**config.mk**
```make
export PLATFORM = asap7
export DESIGN_NAME = qproc_time_cmd_arb
export DESIGN_NICKNAME = d
export VERILOG_FILES = /design/src/rtl/qproc_time_cmd_arb.sv
export SDC_FILE = /design/constraint.sdc
export NUM_CORES = 1
export LEC_CHECK = 0
export ABC_AREA = 1
export BUFFER_PORTS_ARGS = -buffer_cell BUFx3_ASAP7_75t_R
export CORE_MARGIN = 1
export CORE_UTILIZATION = 52
export CORNER = TC
export CTS_CLUSTER_DIAMETER = 10
export DETAILED_ROUTE_END_ITERATION = 10
export MAX_ROUTING_LAYER = M5
export PLACE_DENSITY_LB_ADDON = 0.25
export SYNTH_ARGS = -nofsm -noshare
export SYNTH_HDL_FRONTEND = slang
export SYNTH_SLANG_ARGS = --single-unit
```
**constraint.sdc**
```tcl
# times in ps, capacitances in fF
create_clock -name c_clk_i -period 315 [get_ports c_clk_i]
set_input_delay 63 -clock c_clk_i [delete_from_list [all_inputs] [get_ports c_clk_i]]
set_output_delay 63 -clock c_clk_i [all_outputs]
set_load 5 [all_outputs]
```
**src/rtl/qproc_time_cmd_arb.sv**
```systemverilog
// Round-robin arbiter between core and host time-control commands.
// Issues held strobes / run level to the time controller with a fixed hold and gap.
module qproc_time_cmd_arb #(
  parameter int HOLD_CYC = 4,
  parameter int GAP_CYC  = 4
) (
  input  logic        c_clk_i,
  input  logic        c_rst_ni,
  input  logic        core_vld_i,
  input  logic [2:0]  core_op_i,
  input  logic [31:0] core_dt_i,
  output logic        core_rdy_o,
  input  logic        host_vld_i,
  input  logic [2:0]  host_op_i,
  input  logic [31:0] host_dt_i,
  output logic        host_rdy_o,
  output logic        c_time_rst_o,
  output logic        c_time_init_o,
  output logic        c_time_updt_o,
  output logic        c_time_en_o,
  output logic [31:0] c_offset_dt_o,
  output logic        busy_o,
  output logic        err_o,
  output logic        last_gnt_o
);

  // state   | meaning
  // S_IDLE  | arbitrating, rdy offered to one requester
  // S_HOLD  | strobe held high, counting HOLD_CYC
  // S_GAP   | all strobes low, counting GAP_CYC
  typedef enum logic [1:0] {S_IDLE, S_HOLD, S_GAP} state_t;

  localparam logic [2:0] OP_NOP   = 3'd0;
  localparam logic [2:0] OP_RST   = 3'd1;
  localparam logic [2:0] OP_INIT  = 3'd2;
  localparam logic [2:0] OP_UPDT  = 3'd3;
  localparam logic [2:0] OP_START = 3'd4;
  localparam logic [2:0] OP_STOP  = 3'd5;

  localparam logic [3:0] HOLD_LD = 4'(HOLD_CYC - 1);
  localparam logic [3:0] GAP_LD  = 4'(GAP_CYC - 1);

  state_t      r_state;
  state_t      w_state_nxt;
  logic [3:0]  r_hold_cnt;
  logic [3:0]  r_gap_cnt;
  logic        r_rst;
  logic        r_init;
  logic        r_updt;
  logic        r_en;
  logic [31:0] r_off;
  logic        r_err;
  logic        r_last_gnt;

  logic        w_idle;
  logic        w_sel_core;
  logic        w_sel_host;
  logic        w_acc;
  logic [2:0]  w_op;
  logic [31:0] w_dt;
  logic        w_is_strb;

  assign w_idle     = (r_state == S_IDLE);
  // On a tie the requester that did not win last time gets the grant.
  assign w_sel_core = core_vld_i & (~host_vld_i | r_last_gnt);
  assign w_sel_host = host_vld_i & (~core_vld_i | ~r_last_gnt);
  assign core_rdy_o = c_rst_ni & w_idle & w_sel_core;
  assign host_rdy_o = c_rst_ni & w_idle & w_sel_host;
  assign w_acc      = core_rdy_o | host_rdy_o;
  assign w_op       = host_rdy_o ? host_op_i : core_op_i;
  assign w_dt       = host_rdy_o ? host_dt_i : core_dt_i;
  assign w_is_strb  = (w_op == OP_RST) | (w_op == OP_INIT) | (w_op == OP_UPDT);

  always_comb begin
    w_state_nxt = r_state;
    case (r_state)
      S_IDLE: if (w_acc) w_state_nxt = w_is_strb ? S_HOLD : S_GAP;
      S_HOLD: if (r_hold_cnt == 4'd0) w_state_nxt = S_GAP;
      S_GAP:  if (r_gap_cnt == 4'd0) w_state_nxt = S_IDLE;
      default: w_state_nxt = S_IDLE;
    endcase
  end

  always_ff @(posedge c_clk_i) begin
    if (!c_rst_ni) r_state <= S_IDLE;
    else           r_state <= w_state_nxt;
  end

  always_ff @(posedge c_clk_i) begin
    if (!c_rst_ni) begin
      r_hold_cnt <= 4'd0;
      r_gap_cnt  <= 4'd0;
      r_rst      <= 1'b0;
      r_init     <= 1'b0;
      r_updt     <= 1'b0;
      r_en       <= 1'b0;
      r_off      <= 32'd0;
      r_err      <= 1'b0;
      r_last_gnt <= 1'b1;
    end else begin
      r_err <= 1'b0;
      case (r_state)
        S_IDLE: begin
          if (w_acc) begin
            r_last_gnt <= host_rdy_o;
            r_hold_cnt <= HOLD_LD;
            r_gap_cnt  <= GAP_LD;
            case (w_op)
              OP_RST: begin
                r_rst <= 1'b1;
                r_en  <= 1'b0;
              end
              OP_INIT: begin
                r_init <= 1'b1;
                r_off  <= w_dt;
              end
              OP_UPDT: begin
                r_updt <= 1'b1;
                r_off  <= w_dt;
              end
              OP_START: r_en  <= 1'b1;
              OP_STOP:  r_en  <= 1'b0;
              OP_NOP:   r_err <= 1'b0;
              default:  r_err <= 1'b1;
            endcase
          end
        end
        S_HOLD: begin
          if (r_hold_cnt == 4'd0) begin
            r_rst     <= 1'b0;
            r_init    <= 1'b0;
            r_updt    <= 1'b0;
            r_gap_cnt <= GAP_LD;
          end else begin
            r_hold_cnt <= r_hold_cnt - 4'd1;
          end
        end
        S_GAP: begin
          if (r_gap_cnt != 4'd0) r_gap_cnt <= r_gap_cnt - 4'd1;
        end
        default: begin
          r_rst  <= 1'b0;
          r_init <= 1'b0;
          r_updt <= 1'b0;
        end
      endcase
    end
  end

  assign c_time_rst_o  = r_rst;
  assign c_time_init_o = r_init;
  assign c_time_updt_o = r_updt;
  assign c_time_en_o   = r_en;
  assign c_offset_dt_o = r_off;
  assign err_o         = r_err;
  assign last_gnt_o    = r_last_gnt;
  assign busy_o        = ~w_idle;

endmodule

```
==> results.tsv, run 1 <==
metric	value	unit
status	finished clean	
ios	115	
syn_inst	411	
ff2ff_setup_slack	10	ps
finalNetCount	609	
crit_required	252	ps
worstReg2RegEnd	c_offset_dt_o[24]	
rsz0062_at_grt	no	
cpPeakStageDelay	85	ps
ys_seq_area_share	27.7	%
cts_buffer_depth	2	
leakage	58.0	nW
cp_cell_sequence	NAND3x2, BUFx3, NOR2x1, BUFx3	
wl	973	µm
n_antenna_cell	0	
first_pass_iters	2	
numCtsBuffers	5	
hold_viol	0	
nFillCells	553	
ys_types	29	
start_util	53.1	%
async_reset_ff_share	0	%
power_density	9740	nW/µm²
insertion_delay	57	ps
grt_max_degree	44	
drt_iter0_drc	57	
timing.rr.start	r_state[1]	
crit_fanout	6	
period_needed	305	ps
grt_pass1_wl	1610	µm
htreeDepth	2	
max_freq	3280	MHz
drv_slew	0	
detail-route-antenna-nets	0	
synth_nets	485	
worst_slew_pin_slew	189	ps
cts_num_sinks	48	
synth_area	50.5	µm²
grt_pass1_vias	3736	
post-dp-hpwl	762	µm
totalPowerFinal	0.613	mW
yosysWarnings	1	
utilization	66.2	%
worstHoldStart	c_rst_ni	
start_kind	register	
endpoint_kind	output pin	
ff2ff_path_depth	9	
yosysTopAreaCell	DFFHQNx1	
syn_to_final_growth	24.6	%
period_share	96.9	%
gp_congestion	0.549	
routed_via_density	6.02	
root_buffer	BUFx2	
dieArea	140	µm²
tritoncts	done	
core-area	95.0	µm²
yosysTopAreaCellShare	27.7	%
drive_gt1_share	31.9	%
drc	0	
min_to	r_hold_cnt[2]	
fin_hold_ws	21.1	ps
synth_top_flop_cell	DFFHQNx1	
cp.buffers_inverters	2	
num_rows	36	
wl_per_cell	1.60	µm
dieWidth	11.9	µm
cts_hold_buf	0	
crit_slowest_cell	DFFHQNx2	
peakVddDrop	3.14	mV
portBuffers	114	
path_class	register to output pin	
ys_ff_latch	48	
synthTopCellsByCount	INVx1 (89), OAI21x1 (78), DFFHQNx1 (48)	
avgSynthCellArea	0.123	µm²
hold_class	input pin to register	
yosysMostFrequentCell	INVx1	
clk_pin_slew	44	ps
via_count	3662	
die_y	11.9	µm
drv_cap	0	
worstHoldPathCells	2	
path_common_cell	BUFx3	
slew_headroom	41.1	%
critPathArrivalTime	242	ps
cp_top_family	flip-flops	
setup_viol	0	
fin_skew	6.22	ps
groute.usage.overall	11.5	%
grt_remaining_overflow	0	
final.setup.tns	0	ps
synth_area_leaders	DFFHQNx1 (28%), OAI21x1 (18%), NAND3x1 (13%), AOI21x1 (10%), INVx1 (7.7%)	
metal layers:
metal | global-route usage (%) | part of all wire, % | wire (µm)
M3 | 18.8 | 49 | 478
M5 | 3.34 | 6.5 | 63
M7 | - | 0 | 0
M2 | 18.1 | 36 | 351
M6 | - | 0 | 0
M4 | 2.65 | 8.2 | 80
timing repair:
item	4_1_cts	5_1_grt
setup endpoints to repair	2	29
pin swaps	2	1
cloned	1	1
resized for setup	4	3
setup buffers	4	3
cells by family after synthesis:
| family | Yosys count | share of synthesized area [%] |
|---|---|---|
| DFF | 48 | 27.7 |
| AOI/OAI and AO/OA | 136 | 31.1 |
| buffers and inverters | 117 | 15.5 |
| xor gates and xnor gates | 1 | 0.318 |
| and+or+nand+nor | 109 | 25.3 |
registers in the layout, summed over array words and instances, names as in the netlist:
signal / cells
c_time_rst_o: 1
err_o: 1
last_gnt_o: 1
c_time_en_o: 1
r_hold_cnt: 4
r_gap_cnt: 4
r_state: 2
c_time_updt_o: 1
c_offset_dt_o: 32
c_time_init_o: 1
area by class of cell:
cell class,count,area [µm²],area share (%)
Multi-Input combinational cell,246,28.8,45.7
Clock buffer,8,0.627,0.997
Tap cell,72,2.10,3.34
Sequential cell,48,14.0,22.3
Timing Repair Buffer,141,13.2,21.0
Inverter,93,4.17,6.63
where the power goes:
group | switching (mW) | leakage (nW) | internal [mW]
clock network | 0.0565 | 0.614 | 0.0281
logic | 0.194 | 46.7 | 0.113
registers | 0.0135 | 10.7 | 0.208
cell usage in the layout (no fill, tap or decap), drive strengths merged:
cell    synthesis  final
BUF            24    149
AND3            1      1
DFFHQN         48     48
AOI211          1      1
XOR2            1      1
OAI21          78     78
AO21            7      7
NAND3          40     40
NOR2           18     18
INV            93     93
OA211           1      1
AOI21          45     45
OA21            3      3
NAND2          46     46
AO221           1      1
AND2            4      4
worst max path at each step:
stage	startpoint	end	slack [ps]	depth (start not counted)
after detailed placement	c_rst_ni	c_offset_dt_o[0]	13	9
after global placement	c_rst_ni	c_offset_dt_o[24]	15	9
after global routing	r_state[1]	core_rdy_o	0.2	4
final	r_state[1]	core_rdy_o	10	4
after floorplan	r_state[1]	c_offset_dt_o[14]	15	8
after CTS	r_state[1]	c_offset_dt_o[18]	6	9
through the flow:
step | instance area [µm²] | cells | setup WS (ps)
floorplan | 50.5 | 411 | 14.7
global placement | 61.2 | 591 | 14.7
detailed placement | 61.2 | 591 | 12.5
CTS | 62.5 | 604 | 5.64
global route | 62.9 | 608 | 0.209
finish | 62.9 | 608 | 9.72
No activity file was read; power rests on OpenSTA's default activity.
==> run 2: changes to the inputs <==
REMOVE_ABC_BUFFERS = 1   (was not set)
==> run 2 against run 1 <==
Compared with the run above:
- combinational power about the same
- utilization fell by 0.20 points
- clock skew fell by 0.72 ps
- register-to-register slack lost 3 ps
- routed wire length decreased by 7.1%
- non-clock buffer count decreased by 1
- sequential share of layout area about the same
==> results.tsv, run 2 (synthesis results as in run 1) <==
metric	value	unit
finalNetCount	608	
via_count	3629	
detail-route-antenna-nets	0	
start_util	53.1	%
min_to	r_hold_cnt[2]	
grt_pass1_vias	3715	
path_class	register to register	
seq_power_share	35.7	%
drt_iter0_drc	51	
crit_fanout	24	
cts_num_sinks	48	
start_kind	register	
final.setup.tns	0	ps
grt_pass1_wl	1540	µm
tritoncts	done	
worstHoldStart	c_rst_ni	
die_y	11.9	µm
numCtsBuffers	5	
ff2ff_path_depth	8	
max_freq	3240	MHz
drive_gt1_share	31.6	%
n_antenna_cell	0	
first_pass_iters	4	
clockPowerShare	14.2	%
slew_headroom	41.5	%
htreeDepth	2	
power_switching	0.264	mW
rsz0062_at_grt	no	
hold_class	input pin to register	
timing.rr.start	r_state[1]	
leakage	57.4	nW
cts_buffer_depth	2	
crit_required	356	ps
insertion_delay	57	ps
wl	904	µm
largest_reg_flops	32	
grt_max_degree	44	
gp_congestion	0.623	
power_density	9820	nW/µm²
dieWidth	11.9	µm
status	finished clean	
drc	0	
cts_hold_buf	0	
most-common-layout-cells	BUFx3 (133), INVx1 (89), OAI21x1 (78), DFFHQNx1 (47), AOI21x1 (45)	
worst_slew_pin_slew	187	ps
routed_via_density	5.98	
dieArea	140	µm²
period_needed	308	ps
ff2ff_setup_slack	7	ps
setup_viol	0	
totalPowerFinal	0.616	mW
hold_viol	0	
intPower	0.352	mW
busiest_layer	M3	
final_common_cell	BUFx3	
portBuffers	114	
ios	115	
drv_cap	0	
worstReg2RegEnd	c_offset_dt_o[18]	
use_m4	3.78	%
critPathArrivalTime	349	ps
syn_to_final_growth	24.3	%
core-area	95.0	µm²
period_share	97.8	%
grt_remaining_overflow	0	
wl_per_cell	1.49	µm
groute.usage.overall	10.9	%
fin_skew	5.50	ps
drv_slew	0	
post-dp-hpwl	747	µm
worstHoldPathCells	2	
peakVddDrop	3.67	mV
clk_pin_slew	43	ps
endpoint_kind	register	
fin_ws	6.78	ps
power_frac_comb	50.0	%
num_rows	36	
root_buffer	BUFx2	
use_m3	17.1	%
m2_usage	16.4	%
swShare	42.9	%
dpl_worst_slack	9.42	ps
## run 2: cell types whose count changed in the layout (fill, tap and decap cells not counted)
| cell | before | now |
|---|---|---|
| BUFx2 | 7 | 5 |
| BUFx4 | 1 | 0 |
| BUFx3 | 125 | 133 |
| BUFx6f | 12 | 5 |
| DFFHQNx2 | 2 | 1 |
| BUFx4f | 3 | 2 |
| BUFx24 | 0 | 1 |
| DFFHQNx1 | 46 | 47 |
| INVx3 | 3 | 4 |
## run 2: power by group through the flow
stage,Clock (mW),Sequential (mW),Combinational (mW)
2_1_floorplan,0,0.229,0.219
3_3_place_gp,0,0.229,0.297
4_1_cts,0.0889,0.220,0.306
5_1_grt,0.0939,0.221,0.323
3_5_place_dp,0,0.230,0.299
6_report,0.0877,0.220,0.308
## run 2: layout make-up
type	count	area, µm²
Clock buffer	7	0.598
Clock inverter	1	0.0729
Fill cell	538	32.3
Inverter	93	4.17
Multi-Input combinational cell	246	28.8
Sequential cell	48	14.0
Tap cell	72	2.10
Timing Repair Buffer	140	13.0
## run 2: per-stage QoR
step                      hold slack, ps  utilization [%]  area, µm²  instances
after floorplan                     52.0                -       46.8        387
after global routing                18.7             66.0       62.7        607
final                               22.4             66.0       62.7        607
after CTS                           21.0             65.6       62.4        603
after detailed placement            54.0             64.4       61.2        591
after global placement              53.4             64.4       61.2        591
## run 2: repair_timing
action                     CTS  global route
setup endpoints to repair    4            25
resized for setup            2             0
pin swaps                    1             2
setup buffers                4             4
## run 2: metal layers
metal  vias to the layer above  wire length [µm]
M1                        1541                 -
M2                        1839               309
M3                         176               445
M4                          73                88
M5                           0                61
M6                           0                 0
M7                           -                 0
## run 2: worst max-delay path by stage
stage,start,cells after the start,endpoint
final,r_state[1],8,c_offset_dt_o[18]
after global routing,r_state[1],4,host_rdy_o
after CTS,r_state[1],8,c_offset_dt_o[18]
after detailed placement,core_vld_i,9,c_offset_dt_o[27]
after global placement,core_vld_i,9,c_offset_dt_o[27]
after floorplan,r_state[0],6,c_offset_dt_o[0]
## run 2: critical path, cell delays in order (launching register included)
cell and delay, ps:
DFFHQNx2 84, NAND2x2 29, NOR2x2 24, NAND2x2 20, OAI21x1 24, NOR2x2 25
BUFx10 36, NAND3x1 18, AOI21x1 13
==> run 3: changes to the inputs <==
ABC_AREA = not set   (was 1)
CORE_UTILIZATION = 50   (was 52)
PLACE_DENSITY = 0.81   (was not set)
PLACE_DENSITY_LB_ADDON = not set   (was 0.25)
==> run 3 against run 2 <==
Compared with the run above:
- routed wire length decreased by 7.6%
- setup slack better by 2.3 ps
- sequential cell count is the same
- clock skew rose by 0.88 ps
- cell count is 17% lower
- synthesized cell count shrank 21%
- critical path type is now register to output pin
- global-route usage up 0.68 points
- total power increased by 0.97%
==> results.tsv, run 3 <==
metric	value	unit
syn_inst	324	
drv_slew	0	
drt_iter0_drc	85	
hold_viol	0	
grt_pass1_wl	1320	µm
via_count	3047	
nFillCells	436	
start_util	50.7	%
fin_skew	6.38	ps
first_pass_iters	4	
routed_via_density	6.03	
status	finished clean	
yosysWarnings	1	
ys_ff_latch	48	
path_class	register to output pin	
synth_top_flop_cell	DFFHQNx1	
wl_per_cell	1.65	µm
drv_cap	0	
crit_required	252	ps
ios	115	
critPathArrivalTime	243	ps
hold_class	input pin to register	
setup_viol	0	
period_needed	306	ps
ys_seq_area_share	36.8	%
grt_pass1_vias	2966	
die_y	10.7	µm
htreeDepth	2	
synth_area	38.1	µm²
clk_pin_slew	42	ps
core-area	75.1	µm²
crit_start	r_state[1]	
n_antenna_cell	0	
ff2ff_path_depth	8	
cts_buffer_depth	2	
tritoncts	done	
power_density	12300	nW/µm²
slew_headroom	70.4	%
synth_area_leaders	DFFHQNx1 (37%), OA211x2 (12%), AO21x1 (9.4%), NAND2x1 (9.0%), AND2x2 (8.5%)	
start_kind	register	
cts_num_sinks	48	
dieWidth	10.7	µm
ff2ff_setup_slack	21	ps
cts_hold_buf	0	
totalPowerFinal	0.622	mW
most-common-layout-cells	BUFx3 (127), INVx1 (51), DFFHQNx1 (48), AO21x1 (41)	
async_reset_ff_share	0	%
max_freq	3270	MHz
numCtsBuffers	5	
drc	0	
endpoint_kind	output pin	
num_rows	32	
yosysMostFrequentCell	INVx1	
avgSynthCellArea	0.117	µm²
worstReg2RegEnd	c_offset_dt_o[31]	
portBuffers	114	
peakVddDrop	3.15	mV
crit_fanout	8	
yosysTopAreaCellShare	36.8	%
ys_types	23	
crit_path_end	core_rdy_o	
gp_congestion	0.558	
drive_gt1_share	51.0	%
timing.rr.start	r_state[0]	
largest_reg_flops	32	
grt_max_degree	47	
yosysTopAreaCell	DFFHQNx1	
period_share	97.1	%
grt_remaining_overflow	0	
root_buffer	BUFx2	
synthTopCellsByCount	INVx1 (52), DFFHQNx1 (48), AO21x1 (41)	
wl	835	µm
groute.usage.overall	11.6	%
post-dp-hpwl	639	µm
leakage	52.0	nW
utilization	67.2	%
final_common_cell	BUFx3	
insertion_delay	57	ps
dieArea	115	µm²
detail-route-antenna-nets	0	
syn_to_final_growth	32.7	%
finalNetCount	515	
worst_slew_pin_slew	94.7	ps
run 3: cell count changes after synthesis, moves of 9 or more:
cell / change
AO21x1: +34
NOR2x1: -11
INVx1: -37
AOI21x1: -39
OA211x2: +38
NAND3x1: -40
BUFx2: +9
OAI21x1: -74
AND2x2: +33
AND3x1: +10
run 3: cell families after synthesis:
logic type,synth area share (%)
compound gates,27.9
buf+inv,11.3
flops,36.8
simple gates,24.1
run 3: routing by layer:
layer	routed length, µm	up-vias	part of all wire, %	GRT usage [%]
M2	319	1505	38	20.8
M1	-	1295	-	-
M3	355	190	43	15.9
M7	0	-	0	-
M6	0	0	0	-
M4	107	57	13	3.61
M5	53	0	6.3	3.56
run 3: what timing repair did:
| item | in CTS | in global routing |
|---|---|---|
| setup endpoints to repair | 1 | 1 |
| setup buffers | 1 | 4 |
| resized for setup | 8 | 1 |
| cloned | 1 | 0 |
| pin swaps | 2 | 2 |
run 3: layout make-up:
type | instances | area, µm² | area share [%]
multi-input combinational | 201 | 19.8 | 39.2
sequential | 48 | 14.0 | 27.7
timing repair buffer | 132 | 12.0 | 23.7
inverter | 53 | 2.38 | 4.71
tap | 64 | 1.87 | 3.70
clock buffer | 5 | 0.365 | 0.722
clock inverter | 2 | 0.146 | 0.289
run 3: how the worst min path moves through the flow:
stage                            start           end  slack, ps  cells past startpoint
after global routing      core_op_i[1]         err_o         26                      3
after detailed placement  r_gap_cnt[3]  r_gap_cnt[3]         58                      1
after CTS                 core_op_i[1]         err_o         27                      3
after global placement    r_gap_cnt[3]  r_gap_cnt[3]         57                      1
after floorplan           r_gap_cnt[3]  r_gap_cnt[3]         55                      1
final                     core_op_i[1]         err_o         30                      3
run 3: stage by stage:
stage	setup WS [ps]	cell area, µm²	setup TNS [ps]	hold WS [ps]	cells
5_1_grt	-0.261	50.5	-0.261	26.1	505
3_5_place_dp	13.0	49.2	0	57.6	492
6_report	9.06	50.5	0	30.0	505
4_1_cts	0.513	50.1	0	27.4	501
2_1_floorplan	-328	36.1	-11505	54.9	302
3_3_place_gp	16.8	49.2	0	57.0	492
run 3: where the power goes:
part	switching (mW)	total, mW	leakage, nW	internal (mW)
registers	0.0220	0.247	10.6	0.225
clock network	0.0569	0.0759	0.495	0.0190
logic	0.152	0.299	40.8	0.146
total	0.231	0.622	52.0	0.391
run 3: critical path, cell delays in order (launching register included):
cell and delay (ps):
DFFHQNx1 75, BUFx3 34, AND3x1 27, AND3x1 26, BUFx3 24
